$ cat src/rtl/hazard_scoreboard.sv
// LC-3b decode-stage hazard controller: per-register/CC pending-writer counters, dependency and branch-shadow stalls, AGEX valid.
// Optional macro HAZARD_STATS_EN adds saturating dep_stall_cnt / br_stall_cnt outputs.
module hazard_scoreboard #(
  parameter int NUM_REGS = 8,
  parameter int MAX_PEND = 3,
  parameter int CNT_W    = 2
) (
  input  logic       clk,
  input  logic       reset_n,
  input  logic       de_v,
  input  logic [2:0] de_sr1_id,
  input  logic       de_sr1_needed,
  input  logic [2:0] de_sr2_id,
  input  logic       de_sr2_needed,
  input  logic [2:0] de_dr_id,
  input  logic       de_ld_reg,
  input  logic       de_ld_cc,
  input  logic       de_uses_cc,
  input  logic       de_br_op,
  input  logic       br_resolved,
  input  logic       sr_v_ld_reg,
  input  logic [2:0] sr_drid,
  input  logic       sr_v_ld_cc,
  input  logic       mem_stall,
  output logic       dep_stall,
  output logic       v_de_br_stall,
  output logic       ld_de,
  output logic       ld_agex,
  output logic       agex_v,
  output logic       issue,
  output logic       sb_err
`ifdef HAZARD_STATS_EN
  ,
  output logic [15:0] dep_stall_cnt,
  output logic [15:0] br_stall_cnt
`endif
);

  localparam logic [CNT_W-1:0] PEND_MAX = CNT_W'(MAX_PEND);
  localparam logic [CNT_W-1:0] PEND_ONE = CNT_W'(1);

  typedef enum logic {ST_RUN = 1'b0, ST_BR_WAIT = 1'b1} state_t;

  state_t              r_state, w_state_nxt;
  logic [CNT_W-1:0]    r_pend [NUM_REGS];
  logic [CNT_W-1:0]    r_cc_pend;
  logic                r_agex_v;
  logic                r_sb_err;
  logic                w_run, w_hazard, w_dep, w_issue;
  logic [NUM_REGS-1:0] w_inc, w_dec, w_underflow;
  logic                w_cc_inc, w_cc_dec, w_err_set;

  // Retire does not bypass: hazards look only at the registered counters.
  always_comb begin
    w_run    = (r_state == ST_RUN);
    w_hazard = (de_sr1_needed && (r_pend[de_sr1_id] != '0)) ||
               (de_sr2_needed && (r_pend[de_sr2_id] != '0)) ||
               (de_uses_cc    && (r_cc_pend != '0))         ||
               (de_ld_reg     && (r_pend[de_dr_id] == PEND_MAX)) ||
               (de_ld_cc      && (r_cc_pend == PEND_MAX));
    w_dep    = de_v & w_run & w_hazard;
    w_issue  = de_v & w_run & ~w_dep & ~mem_stall;
  end

  always_comb begin
    for (int r = 0; r < NUM_REGS; r++) begin
      w_inc[r]       = w_issue & de_ld_reg & (de_dr_id == 3'(r));
      w_dec[r]       = sr_v_ld_reg & (sr_drid == 3'(r));
      w_underflow[r] = w_dec[r] & (r_pend[r] == '0);
    end
    w_cc_inc  = w_issue & de_ld_cc;
    w_cc_dec  = sr_v_ld_cc;
    w_err_set = (|w_underflow) | (w_cc_dec & (r_cc_pend == '0)) | (br_resolved & w_run);
  end

  always_ff @(posedge clk or negedge reset_n) begin
    if (!reset_n) begin
      for (int r = 0; r < NUM_REGS; r++) r_pend[r] <= '0;
      r_cc_pend <= '0;
      r_agex_v  <= 1'b0;
      r_sb_err  <= 1'b0;
    end else begin
      for (int r = 0; r < NUM_REGS; r++) begin
        if (w_inc[r] && !w_dec[r])
          r_pend[r] <= r_pend[r] + PEND_ONE;
        else if (!w_inc[r] && w_dec[r] && (r_pend[r] != '0))
          r_pend[r] <= r_pend[r] - PEND_ONE;
      end
      if (w_cc_inc && !w_cc_dec)
        r_cc_pend <= r_cc_pend + PEND_ONE;
      else if (!w_cc_inc && w_cc_dec && (r_cc_pend != '0))
        r_cc_pend <= r_cc_pend - PEND_ONE;
      if (!mem_stall) r_agex_v <= w_issue;
      if (w_err_set)  r_sb_err <= 1'b1;
    end
  end

  always_ff @(posedge clk or negedge reset_n) begin
    if (!reset_n) r_state <= ST_RUN;
    else          r_state <= w_state_nxt;
  end

  // br_resolved is honoured in BR_WAIT even while MEM is stalled.
  always_comb begin
    w_state_nxt = r_state;
    case (r_state)
      ST_RUN:     if (w_issue && de_br_op) w_state_nxt = ST_BR_WAIT;
      ST_BR_WAIT: if (br_resolved)         w_state_nxt = ST_RUN;
      default:                             w_state_nxt = ST_RUN;
    endcase
  end

  always_comb begin
    dep_stall     = w_dep;
    issue         = w_issue;
    ld_agex       = ~mem_stall;
    ld_de         = ~mem_stall & ~w_dep;
    v_de_br_stall = ~w_run | (de_v & de_br_op & w_run);
    agex_v        = r_agex_v;
    sb_err        = r_sb_err;
  end

`ifdef HAZARD_STATS_EN
  logic [15:0] r_dep_stall_cnt, r_br_stall_cnt;

  always_ff @(posedge clk or negedge reset_n) begin
    if (!reset_n) begin
      r_dep_stall_cnt <= '0;
      r_br_stall_cnt  <= '0;
    end else begin
      if (dep_stall && (r_dep_stall_cnt != 16'hFFFF))
        r_dep_stall_cnt <= r_dep_stall_cnt + 16'd1;
      if (v_de_br_stall && (r_br_stall_cnt != 16'hFFFF))
        r_br_stall_cnt <= r_br_stall_cnt + 16'd1;
    end
  end

  assign dep_stall_cnt = r_dep_stall_cnt;
  assign br_stall_cnt  = r_br_stall_cnt;
`endif

endmodule

$ cat config.mk
export PLATFORM = asap7
export DESIGN_NAME = hazard_scoreboard
export DESIGN_NICKNAME = d
export VERILOG_FILES = /design/src/rtl/hazard_scoreboard.sv
export SDC_FILE = /design/constraint.sdc
export NUM_CORES = 1
export LEC_CHECK = 0
export ABC_AREA = 1
export BUFFER_PORTS_ARGS = -buffer_cell BUFx2_ASAP7_75t_R
export CAP_MARGIN = 20
export CORE_ASPECT_RATIO = 0.9
export CORE_UTILIZATION = 60
export CORNER = TC
export CTS_BUF_LIST = BUFx8_ASAP7_75t_R
export CTS_CLUSTER_DIAMETER = 25
export CTS_CLUSTER_SIZE = 30
export DETAILED_ROUTE_END_ITERATION = 6
export GPL_TIMING_DRIVEN = 0
export PLACE_DENSITY = 0.83
export SLEW_MARGIN = 20
export SYNTH_ARGS = -nofsm -noshare
export SYNTH_HDL_FRONTEND = slang
export SYNTH_SLANG_ARGS = --single-unit
export TNS_END_PERCENT = 10
$ cat constraint.sdc
# times in ps, capacitances in fF
create_clock -name clk -period 460 [get_ports clk]
set_input_delay 23 -clock clk [delete_from_list [all_inputs] [get_ports clk]]
set_output_delay 23 -clock clk [all_outputs]
set_load 2 [all_outputs]
==> impl_summary.log, run 1 <==
[metrics] Nets: about 380
[metrics] category of the critical setup timing path: register to register
[metrics] Placed Instances: 399
[metrics] Total Negative Setup Slacks: 0 ps
[metrics] maximum clock rate: roughly 2700 MHz
[metrics] initial DRC count: 39
[metrics] Yosys top cell by area: DFFASRHQNx1_ASAP7_75t_R
[metrics] # diodes: 0
[metrics] global route total overflow: 0
[metrics] critical path startpoint category: register
[metrics] PortBufs: 29
[metrics] clock tree root buffer cell: BUFx8_ASAP7_75t_R
[metrics] total number of vias: 2711
[metrics] synth top area cells: DFFASRHQNx1_ASAP7_75t_R 22%, OAI21x1_ASAP7_75t_R 12%, AOI21x1_ASAP7_75t_R 8.4%
[metrics] final number of setup-violating endpoints: 0
[metrics] mean post-synth cell area: 0.121 um^2
[metrics] cell count after synthesis: 298
[metrics] clock transition time at the flip-flop clock pins of the worst setup and hold paths: between 15 and 20 ps
[metrics] Layout fillers: approximately 300
[metrics] GRT Total Usage: 9.70%
[metrics] first-pass GRT wire length: 1.17 mm
[metrics] sinks on the clock net: 21
[metrics] Crit path arrival time: 403 ps
[metrics] critical path required time: 488 ps
[metrics] area of the multi-input gates: 24.2 um^2
[metrics] count of cells along the worst register-to-register path: 12
[metrics] die outline width: slightly above 10 um
[metrics] clock tree from TritonCTS: built
[metrics] Seq/Total Area, Yosys: 22.1%
[metrics] endpoint of the worst hold-timing path: agex_v
[metrics] number of CTS-inserted buffers: 3
[metrics] capture instance of the worst register-to-register path: r_pend[12]
[metrics] transition time at the pin with the least slew margin: 95.5 ps
[metrics] maximum level of the CTS H-tree: 1
[metrics] post-route fraction of the period consumed by the critical path: 81.5%
[metrics] areal power density over the cells: 7880 nW/um^2
[metrics] half-perimeter wire length of the detailed placement result: slightly below 600 um
[metrics] average vias per placed instance: 6.71
[metrics] sequential cell area: approximately 8 um^2
[metrics] result of the run: finished clean
[metrics] number of core rows: 26
[metrics] Skew-Pair Late Insertion Delay: 46 ps
[metrics] critical hold path startpoint: mem_stall
[metrics] final design utilization: 72.4%
[metrics] post-synthesis instance area: roughly 36 um^2
[metrics] reg2reg setup slack: 85 ps
[metrics] number of register bits inferred by synthesis: 21
[metrics] largest net degree at the start of global routing: 22
[metrics] worst max-slew margin expressed relative to the limit: 70.2%
[metrics] via count of the first global-routing pass: ~2600
[metrics] Final min period: ~370 ps
[metrics] area of the core: approximately 57 um^2
[metrics] class of the tightest hold or removal check: primary input to register
[metrics] number of violations of the max-capacitance limit: 0
[metrics] number of top-level design ports: 32
[metrics] residual antenna-violating net count after detailed routing: 0
[metrics] fraction of synthesized cell area taken by the top area cell type: 22.1%
[metrics] y dimension of the die: 9.35 um
[metrics] async set-or-reset flop fraction in the synthesized netlist: 100%
[metrics] DIE AREA: around 95 um^2
[metrics] r2r startpoint: r_pend[5]
[metrics] post-CTS resize count: 0
[metrics] Syn-to-layout area delta: 14.3%
[metrics] layout cell share with drive strength beyond 1: 21.9%
[metrics] count of pins over their slew limit: 0
[metrics] count of warnings emitted by yosys: 1
[metrics] total iterations of the first detailed-routing run: 3
[metrics] Most used DFF post-synth: DFFASRHQNx1_ASAP7_75t_R
[metrics] initial core utilization: approximately 63%
[metrics] RSZ-0062 raised after global routing: false
[metrics] unique cell type count in the Yosys netlist: 32
[metrics] maximum clock insertion buffer count: 2
[metrics] Crit Path Max Fanout: 10
[metrics] IR Drop Worst-Case VDD: approximately 0.0018 V
[metrics] DRC: 0
[metrics] aggregate routed wire length: around 700 um
[metrics] clock skew after layout: 2.07 ps
[metrics] Hold Violations, Final: 0
[metrics] Layout Cells excl Fill: 404
[metrics] hold depth: 2
[metrics] Lkg Pwr: about 29 nW
[metrics] weighted congestion reported at the end of routability-driven placement: 0.548
[metrics] routed length per instance: 1.73 um
[metrics] Critical Path End Type: register
==> per-stage QoR <==
step | worst slack (ps) | power, W | hold WS (ps) | area, um^2
global placement | 91.2 | 0.000281 | 40.4 | 40.5
detailed placement | 86.4 | 0.000284 | 40.4 | 40.5
CTS | 87.0 | 0.000325 | 1.40 | 41.2
floorplan | 122 | 0.000256 | 1.84 | 36.9
global route | 73.0 | 0.000337 | 1.23 | 41.2
finish | 85.3 | 0.000324 | 1.23 | 41.2
==> Yosys cell counts, types with 3 or more instances <==
cell type                instances
NOR3x1_ASAP7_75t_R               8
AOI211x1_ASAP7_75t_R             8
OAI21x1_ASAP7_75t_R             38
NAND2x2_ASAP7_75t_R              8
AND3x1_ASAP7_75t_R              15
NOR2x2_ASAP7_75t_R               3
INVx1_ASAP7_75t_R               54
INVx2_ASAP7_75t_R                3
NAND2x1_ASAP7_75t_R             26
OR3x1_ASAP7_75t_R                7
OA21x2_ASAP7_75t_R               4
AO21x1_ASAP7_75t_R               3
AND2x2_ASAP7_75t_R              10
NOR2x1_ASAP7_75t_R              26
AOI21x1_ASAP7_75t_R             26
NAND3x1_ASAP7_75t_R             16
DFFASRHQNx1_ASAP7_75t_R         21
==> layer usage <==
layer  share of wire [%]  vias to the layer above  track usage (%)  wire, um
M7                     0                        -                0         0
M6                     0                        0                0         0
M5                   4.6                        0             2.90        32
M4                   7.3                       38             1.45        51
M3                    51                      132             20.1       356
M2                    37                     1478             22.3       259
M1                     -                     1063                -         -
==> worst max-delay path by stage <==
stage          slack (ps)      start  cells after the start          to
3_5_place_dp           86  r_pend[5]                     12  r_pend[12]
6_report               85  r_pend[5]                     12  r_pend[12]
3_3_place_gp           91  r_pend[4]                     12  r_pend[12]
2_1_floorplan         122  r_pend[2]                     12  r_pend[10]
5_1_grt                73  r_pend[4]                     12  r_pend[12]
4_1_cts                87  r_pend[5]                     12  r_pend[12]
==> critical path: stages, from the launching register on <==
cell                     delay [ps]
DFFASRHQNx1_ASAP7_75t_R          80
NAND2x1_ASAP7_75t_R              41
NOR2x1_ASAP7_75t_R               20
OAI21x1_ASAP7_75t_R              17
NOR2x1_ASAP7_75t_R               20
NOR2x1_ASAP7_75t_R               15
NOR2x1_ASAP7_75t_R               19
NAND3x2_ASAP7_75t_R              26
NOR2x2_ASAP7_75t_R               33
BUFx6f_ASAP7_75t_R               35
AOI21x1_ASAP7_75t_R              17
OAI21x1_ASAP7_75t_R              15
NAND2x2_ASAP7_75t_R              16
==> timing repair <==
action | in CTS | in global routing
setup buffers | 0 | 0
endpoints found under the hold margin | 21 | 0
hold buffers | 1 | 0
==> where the power goes <==
| part | internal [W] | switching [W] |
|---|---|---|
| Combinational | 0.0000659 | 0.000109 |
| Sequential | 0.0000775 | 0.0000317 |
| Clock | 0.0000227 | 0.0000180 |
| Total | 0.000166 | 0.000158 |
==> layout make-up <==
type	instances	share of cell area [%]
buffer	8	2.83
clock buffer	3	1.28
clock inverter	1	0.106
inverter	59	6.52
multi-input combinational	209	58.7
sequential	21	19.3
tap	52	3.68
tie	21	2.23
timing repair buffer	30	5.31
==> flip-flops by register name, indices dropped and copies added (netlist names) <==
register and cells:
sb_err 1, r_cc_pend 2, agex_v 1, r_pend 16
r_state 1
==> cells by family after synthesis <==
kind of cell | after synthesis | synth area share [%]
AO/OA/AOI/OAI | 86 | 29.1
XOR/XNOR | 1 | 0.445
buffers and inverters | 67 | 10.7
flip-flops | 21 | 22.1
other | 1 | 0.121
AND/OR/NAND/NOR | 122 | 37.5
==> cells in the final DEF, fill, tap and decap left out, types with 3 or more instances in the layout <==
| cell type | count |
|---|---|
| INVx1_ASAP7_75t_R | 55 |
| OAI21x1_ASAP7_75t_R | 38 |
| BUFx2_ASAP7_75t_R | 32 |
| NOR2x1_ASAP7_75t_R | 26 |
| AOI21x1_ASAP7_75t_R | 26 |
| NAND2x1_ASAP7_75t_R | 26 |
| DFFASRHQNx1_ASAP7_75t_R | 21 |
| TIEHIx1_ASAP7_75t_R | 21 |
| NAND3x1_ASAP7_75t_R | 16 |
| AND3x1_ASAP7_75t_R | 15 |
| AND2x2_ASAP7_75t_R | 10 |
| NOR3x1_ASAP7_75t_R | 8 |
| AOI211x1_ASAP7_75t_R | 8 |
| NAND2x2_ASAP7_75t_R | 8 |
| OR3x1_ASAP7_75t_R | 7 |
| OA21x2_ASAP7_75t_R | 4 |
| NOR2x2_ASAP7_75t_R | 3 |
| INVx2_ASAP7_75t_R | 3 |
| AO21x1_ASAP7_75t_R | 3 |
| BUFx8_ASAP7_75t_R | 3 |
No activity file was read; power rests on OpenSTA's default activity.
==> run 2: changes to the inputs <==
--- a/config.mk
+++ b/config.mk
@@ -9,14 +9,14 @@
 export BUFFER_PORTS_ARGS = -buffer_cell BUFx2_ASAP7_75t_R
 export CAP_MARGIN = 20
 export CORE_ASPECT_RATIO = 0.9
-export CORE_UTILIZATION = 60
+export CORE_UTILIZATION = 55
 export CORNER = TC
 export CTS_BUF_LIST = BUFx8_ASAP7_75t_R
 export CTS_CLUSTER_DIAMETER = 25
 export CTS_CLUSTER_SIZE = 30
 export DETAILED_ROUTE_END_ITERATION = 6
 export GPL_TIMING_DRIVEN = 0
-export PLACE_DENSITY = 0.83
+export PLACE_DENSITY = 0.8
 export SLEW_MARGIN = 20
 export SYNTH_ARGS = -nofsm -noshare
 export SYNTH_HDL_FRONTEND = slang
==> constraint.sdc (replaced) <==
# times in ps, capacitances in fF
create_clock -name clk -period 340 [get_ports clk]
set_input_delay 17 -clock clk [delete_from_list [all_inputs] [get_ports clk]]
set_output_delay 17 -clock clk [all_outputs]
set_load 2 [all_outputs]
==> impl_summary.log, run 2 (same netlist as run 1, synthesis figures left out) <==
[metrics] result of the run: finished with violations
[metrics] failing checks: hold timing, setup timing
[metrics] number of violations of the max-capacitance limit: 0 (unchanged)
[metrics] register name with the most flops: r_pend
[metrics] worst max-slew margin expressed relative to the limit: 69.6% (-0.61 points)
[metrics] layout cell share with drive strength beyond 1: 28.1% (+6.2 points)
[metrics] number of CTS-inserted buffers: 3 (unchanged)
[metrics] maximum level of the CTS H-tree: 1 (unchanged)
[metrics] RSZ-0062 raised after global routing: true
[metrics] reg2reg setup slack: -0.2 ps (-85 ps)
[metrics] clock transition time at the flip-flop clock pins of the worst setup and hold paths: 18 ps (about the same)
[metrics] setup ws final: -0.157 ps (-85.5 ps)
[metrics] PortBufs: 29 (unchanged)
[metrics] final design utilization: 68.1% (-4.3 points)
[metrics] capture instance of the worst register-to-register path: r_pend[12]
[metrics] clock tree from TritonCTS: built
[metrics] total iterations of the first detailed-routing run: 2 (-1)
[metrics] Final min period: 340 ps (-34.5 ps)
[metrics] r2r startpoint: r_pend[4]
[metrics] dpl cell area: 40.6 um^2 (+0.29%)
[metrics] final number of setup-violating endpoints: 1 (+1)
[metrics] most common library cell in the layout ignoring fill and taps: INVx1_ASAP7_75t_R
[metrics] areal power density over the cells: 11200 nW/um^2 (+42%)
[metrics] IR Drop Worst-Case VDD: 0.00358 V (+94%)
[metrics] number of core rows: 28 (+7.7%)
[metrics] worst hold slack across all endpoints: -2.02 ps (-3.25 ps)
[metrics] Crit Path Max Fanout: 10 (unchanged)
[metrics] routed length per instance: 1.67 um (-3.5%)
[metrics] DRC: 0 (unchanged)
[metrics] critical path startpoint category: register
[metrics] count of cells along the worst register-to-register path: 13 (+1)
[metrics] clock skew after layout: 2.53 ps (+0.463 ps)
[metrics] maximum clock insertion buffer count: 2 (unchanged)
[metrics] Placed Instances: 403 (+1.0%)
[metrics] Lkg Pwr: 32.4 nW (+13%)
[metrics] y dimension of the die: 9.68 um (+3.5%)
[metrics] die outline width: 10.5 um (+3.6%)
[metrics] aggregate routed wire length: 724 um (+3.4%)
[metrics] # diodes: 0 (unchanged)
[metrics] Critical Path End Type: register
[metrics] Crit path arrival time: 369 ps (-34 ps)
[metrics] count of pins over their slew limit: 0 (unchanged)
[metrics] Regs by FF count: r_pend x16, r_cc_pend x2
[metrics] class of the tightest hold or removal check: primary input to asynchronous set/reset pin
[metrics] first-pass GRT wire length: 1.17 mm (about the same)
[metrics] largest net degree at the start of global routing: 22 (unchanged)
[metrics] average vias per placed instance: 6.54 (-2.5%)
[metrics] global route total overflow: 0 (unchanged)
[metrics] Hold Violations, Final: 10 (+10)
[metrics] half-perimeter wire length of the detailed placement result: 565 um (-2.8%)
[metrics] Layout Cells excl Fill: 433 (+7.2%)
[metrics] transition time at the pin with the least slew margin: 97.4 ps (+1.95 ps)
[metrics] most used cells in the layout excluding fill and tap cells: 53 x INVx1_ASAP7_75t_R, 38 x OAI21x1_ASAP7_75t_R, 33 x BUFx2_ASAP7_75t_R
[metrics] initial DRC count: 42 (+7.7%)
[metrics] post-route fraction of the period consumed by the critical path: 100% (+19 points)
[metrics] GRT Total Usage: 9.15% (-0.55 points)
[metrics] Skew-Pair Late Insertion Delay: 46 ps (about the same)
[metrics] maximum clock rate: 2940 MHz (+10%)
[metrics] clock tree root buffer cell: BUFx8_ASAP7_75t_R
[metrics] category of the critical setup timing path: register to register
[metrics] weighted congestion reported at the end of routability-driven placement: 0.540 (-1.5%)
[metrics] number of flip-flops under the largest register name: 16 (unchanged)
[metrics] sinks on the clock net: 21 (unchanged)
[metrics] total number of vias: 2833 (+4.5%)
[metrics] critical path required time: 369 ps (-119 ps)
[metrics] Design Area, Final: 43.6 um^2 (+6.0%)
[metrics] residual antenna-violating net count after detailed routing: 0 (unchanged)
[metrics] via count of the first global-routing pass: 2617 (+1.3%)
[metrics] number of top-level design ports: 32 (unchanged)
[metrics] initial core utilization: 56.2% (-7.1 points)
[metrics] Syn-to-layout area delta: 21.1%
[metrics] Nets: 403 (+6.6%)
[metrics] area of the core: 64.1 um^2 (+13%)
[metrics] DIE AREA: 102 um^2 (+7.2%)
run 2: worst max path at each step:
stage | start | end | slack (ps) | cells after the start
2_1_floorplan | r_pend[2] | r_pend[10] | 2 | 12
3_3_place_gp | r_pend[4] | r_pend[12] | -32 | 12
3_5_place_dp | r_pend[4] | r_pend[12] | -31 | 12
4_1_cts | r_pend[4] | r_pend[10] | -1 | 12
5_1_grt | r_pend[6] | r_pend[12] | -9 | 13
6_report | r_pend[4] | r_pend[12] | -0.2 | 13
run 2: where the power goes:
| group | switching (W) | total (W) | internal (W) | leakage (nW) |
|---|---|---|---|---|
| registers | 0.0000311 | 0.000136 | 0.000105 | 3.48 |
| logic | 0.000171 | 0.000294 | 0.000123 | 28.1 |
| clock network | 0.0000263 | 0.0000572 | 0.0000309 | 0.767 |
run 2: stage by stage:
step                setup WS, ps  setup TNS (ps)  power, W
floorplan                   2.08               0  0.000347
global route               -8.99           -63.0  0.000504
detailed placement         -31.0            -355  0.000384
CTS                        -1.16           -1.93  0.000469
finish                    -0.157          -0.157  0.000487
global placement           -31.5            -336  0.000381
run 2: per-layer routing:
| layer | vias to the layer above | wire length, um | GRT usage [%] | part of all wire, % |
|---|---|---|---|---|
| M5 | 0 | 27 | 2.30 | 3.7 |
| M4 | 32 | 51 | 1.86 | 7.0 |
| M3 | 144 | 368 | 19.4 | 51 |
| M2 | 1543 | 276 | 20.5 | 38 |
| M7 | - | 0 | 0 | 0 |
| M6 | 0 | 0 | 0 | 0 |
| M1 | 1114 | - | - | - |
run 2: worst max-delay path, stage by stage, from the launching register on:
cell	delay [ps]
DFFASRHQNx1_ASAP7_75t_R	72
BUFx3_ASAP7_75t_R	29
NOR2x1_ASAP7_75t_R	13
OAI21x1_ASAP7_75t_R	12
NAND2x1_ASAP7_75t_R	22
NAND2x1_ASAP7_75t_R	15
AOI21x1_ASAP7_75t_R	14
AOI21x1_ASAP7_75t_R	17
NAND3x2_ASAP7_75t_R	25
NOR2x2_ASAP7_75t_R	23
BUFx6f_ASAP7_75t_R	29
AOI21x1_ASAP7_75t_R	16
OAI21x1_ASAP7_75t_R	14
NAND2x2_ASAP7_75t_R	16
run 2: timing repair:
action | in CTS | in global routing
endpoints found under the hold margin | 23 | 0
hold buffers | 4 | 0
endpoints found under the setup margin | 18 | 14
setup buffers | 10 | 12
pin swaps | 2 | 9
gates resized for setup | 4 | 2
run 2: area by class of cell:
class / instances / area (um^2)
multi-input combinational: 209 / 24.3
fill: 331 / 20.5
sequential: 21 / 7.96
timing repair buffer: 55 / 4.37
inverter: 59 / 2.70
tap: 56 / 1.63
buffer: 8 / 1.18
tie: 21 / 0.919
clock buffer: 3 / 0.525
clock inverter: 1 / 0.0583
==> run 3: changes to the inputs <==
--- a/config.mk
+++ b/config.mk
@@ -9,14 +9,14 @@
 export BUFFER_PORTS_ARGS = -buffer_cell BUFx2_ASAP7_75t_R
 export CAP_MARGIN = 20
 export CORE_ASPECT_RATIO = 0.9
-export CORE_UTILIZATION = 55
+export CORE_UTILIZATION = 60
 export CORNER = TC
 export CTS_BUF_LIST = BUFx8_ASAP7_75t_R
 export CTS_CLUSTER_DIAMETER = 25
 export CTS_CLUSTER_SIZE = 30
 export DETAILED_ROUTE_END_ITERATION = 6
 export GPL_TIMING_DRIVEN = 0
-export PLACE_DENSITY = 0.8
+export PLACE_DENSITY = 0.83
 export SLEW_MARGIN = 20
 export SYNTH_ARGS = -nofsm -noshare
 export SYNTH_HDL_FRONTEND = slang
==> constraint.sdc (replaced) <==
# times in ps, capacitances in fF
create_clock -name clk -period 350 [get_ports clk]
set_input_delay 17.5 -clock clk [delete_from_list [all_inputs] [get_ports clk]]
set_output_delay 17.5 -clock clk [all_outputs]
set_load 2 [all_outputs]
==> impl_summary.log, run 3 (same netlist as run 1, synthesis figures left out) <==
[metrics] result of the run: finished clean
[metrics] critical path startpoint category: register
[metrics] number of flip-flops under the largest register name: 16 (unchanged)
[metrics] weighted congestion reported at the end of routability-driven placement: 0.548 (+1.5%)
[metrics] Layout fillers: 300 (-9.4%)
[metrics] Lkg Pwr: 32.2 nW (-0.64%)
[metrics] sinks on the clock net: 21 (unchanged)
[metrics] IR Drop Worst-Case VDD: 0.00276 V (-23%)
[metrics] register name with the most flops: r_pend
[metrics] most used cells in the layout excluding fill and tap cells: 54 x INVx1_ASAP7_75t_R, 38 x OAI21x1_ASAP7_75t_R, 38 x BUFx2_ASAP7_75t_R
[metrics] count of cells along the worst register-to-register path: 13 (unchanged)
[metrics] maximum clock insertion buffer count: 2 (unchanged)
[metrics] worst max-slew margin expressed relative to the limit: 72.3% (+2.7 points)
[metrics] maximum level of the CTS H-tree: 1 (unchanged)
[metrics] first-pass GRT wire length: 1.21 mm (+2.8%)
[metrics] Skew-Pair Late Insertion Delay: 46 ps (about the same)
[metrics] number of violations of the max-capacitance limit: 0 (unchanged)
[metrics] Crit Path Max Fanout: 10 (unchanged)
[metrics] setup ws final: 7.27 ps (+7.43 ps)
[metrics] average vias per placed instance: 6.74 (+3.0%)
[metrics] post-route fraction of the period consumed by the critical path: 97.9% (-2.1 points)
[metrics] final number of setup-violating endpoints: 0 (-1)
[metrics] area of the core: 56.9 um^2 (-11%)
[metrics] worst hold slack across all endpoints: 9.85 ps (+11.9 ps)
[metrics] endpoint of the most critical setup path: r_pend[12]
[metrics] count of pins over their slew limit: 0 (unchanged)
[metrics] Regs by FF count: r_pend x16, r_cc_pend x2
[metrics] final design utilization: 76.4% (+8.3 points)
[metrics] clock skew after layout: 2.14 ps (-0.388 ps)
[metrics] clock transition time at the flip-flop clock pins of the worst setup and hold paths: 17 ps (about the same)
[metrics] layout cell share with drive strength beyond 1: 27.9% (-0.19 points)
[metrics] areal power density over the cells: 10700 nW/um^2 (-3.9%)
[metrics] DRC: 0 (unchanged)
[metrics] routed length per instance: 1.73 um (+3.7%)
[metrics] residual antenna-violating net count after detailed routing: 0 (unchanged)
[metrics] most common library cell in the layout ignoring fill and taps: INVx1_ASAP7_75t_R
[metrics] GRT Total Usage: 10.0% (+0.87 points)
[metrics] class of the tightest hold or removal check: primary input to register
[metrics] Syn-to-layout area delta: 20.6%
[metrics] Hold Violations, Final: 0 (-10)
[metrics] via count of the first global-routing pass: 2656 (+1.5%)
[metrics] die outline width: 10.2 um (-3.4%)
[metrics] capture instance of the worst register-to-register path: r_pend[12]
[metrics] number of core rows: 26 (-7.1%)
[metrics] Crit path arrival time: 372 ps (+2 ps)
[metrics] clock tree root buffer cell: BUFx8_ASAP7_75t_R
[metrics] RSZ-0062 raised after global routing: true
[metrics] Critical Path End Type: register
[metrics] beginning of the critical path: r_pend[4]
[metrics] DIE AREA: 95.0 um^2 (-6.7%)
[metrics] global route total overflow: 0 (unchanged)
[metrics] Nets: 402 (-0.25%)
[metrics] total number of vias: 2883 (+1.8%)
[metrics] total iterations of the first detailed-routing run: 3 (+1)
[metrics] reg2reg setup slack: 7 ps (+7 ps)
[metrics] half-perimeter wire length of the detailed placement result: 582 um (+2.9%)
[metrics] transition time at the pin with the least slew margin: 88.7 ps (-8.69 ps)
[metrics] # diodes: 0 (unchanged)
[metrics] aggregate routed wire length: 742 um (+2.5%)
[metrics] clock tree from TritonCTS: built
[metrics] number of CTS-inserted buffers: 3 (unchanged)
[metrics] maximum clock rate: 2920 MHz (-0.75%)
[metrics] initial DRC count: 29 (-31%)
[metrics] hold depth: 3
[metrics] category of the critical setup timing path: register to register
[metrics] minimum setup slack after placement: -23.6 ps (+7.44 ps)
[metrics] PortBufs: 29 (unchanged)
[metrics] initial core utilization: 63.3% (+7.1 points)
[metrics] critical path required time: 379 ps (+10 ps)
[metrics] largest net degree at the start of global routing: 20 (-9.1%)
[metrics] number of top-level design ports: 32 (unchanged)
[metrics] Final min period: 343 ps (+2.57 ps)
[metrics] r2r startpoint: r_pend[4]
[metrics] y dimension of the die: 9.35 um (-3.4%)
[run 3: cell count changes in the layout (fill, tap and decap cells not counted), sizes merged]
cell,change
BUF,-1
[run 3: worst min path at each step]
stage / startpoint / endpoint
detailed placement: reset_n / r_pend[10]
CTS: sr_v_ld_cc / r_cc_pend[1]
global route: sr_v_ld_cc / r_cc_pend[1]
floorplan: reset_n / agex_v
global placement: reset_n / r_pend[6]
finish: sr_v_ld_cc / r_cc_pend[1]
[run 3: layout make-up]
type	instances	area [um^2]	area share [%]
repair buffers	54	4.26	9.81
clock inverters	1	0.0437	0.101
well taps	52	1.52	3.49
inverters	59	2.70	6.21
flip-flops and latches	21	7.96	18.3
tie cells	21	0.919	2.12
clock buffers	3	0.525	1.21
multi-input cells	209	24.3	56.0
plain buffers	8	1.17	2.69
[run 3: stage by stage]
| stage | std cells | TNS, ps | area (um^2) | power [W] |
|---|---|---|---|---|
| floorplan | 318 | 0 | 36.9 | 0.000337 |
| global placement | 399 | -125 | 40.5 | 0.000370 |
| detailed placement | 399 | -205 | 40.5 | 0.000373 |
| CTS | 420 | 0 | 42.6 | 0.000452 |
| global route | 428 | -5.17 | 43.4 | 0.000483 |
| finish | 428 | 0 | 43.4 | 0.000466 |
[run 3: critical path: stages (launching register included)]
cell and delay, ps:
DFFASRHQNx1_ASAP7_75t_R 77, BUFx3_ASAP7_75t_R 30, NOR2x1_ASAP7_75t_R 12, OAI21x1_ASAP7_75t_R 11, NAND2x1_ASAP7_75t_R 21, NAND2x1_ASAP7_75t_R 13, AOI21x1_ASAP7_75t_R 14, AOI21x1_ASAP7_75t_R 18
NAND3x2_ASAP7_75t_R 24, NOR2x2_ASAP7_75t_R 26, BUFx12f_ASAP7_75t_R 28, NAND3x1_ASAP7_75t_R 17, NAND3x1_ASAP7_75t_R 18, NAND2x2_ASAP7_75t_R 13
[run 3: power by group]
| part | internal [W] | switching, W | leakage [nW] |
|---|---|---|---|
| clock | 0.0000298 | 0.0000250 | 0.742 |
| sequential | 0.000102 | 0.0000331 | 3.48 |
| combinational | 0.000114 | 0.000162 | 28.0 |
[run 3: per-layer routing]
metal | vias to the layer above | global-route usage (%) | wire length (um)
M1 | 1111 | - | -
M3 | 157 | 20.9 | 384
M2 | 1585 | 23.1 | 263
M7 | - | 0 | 0
M6 | 0 | 0 | 0
M4 | 30 | 1.49 | 63
M5 | 0 | 2.86 | 30
[run 3: repair_timing]
item                                   4_1_cts  5_1_grt
pin swaps                                    2        5
hold buffers                                 6        0
resized for setup                            2        2
gates cloned                                 0        1
setup buffers                               11        7
endpoints found under the hold margin       23        0
setup endpoints to repair                   14       17
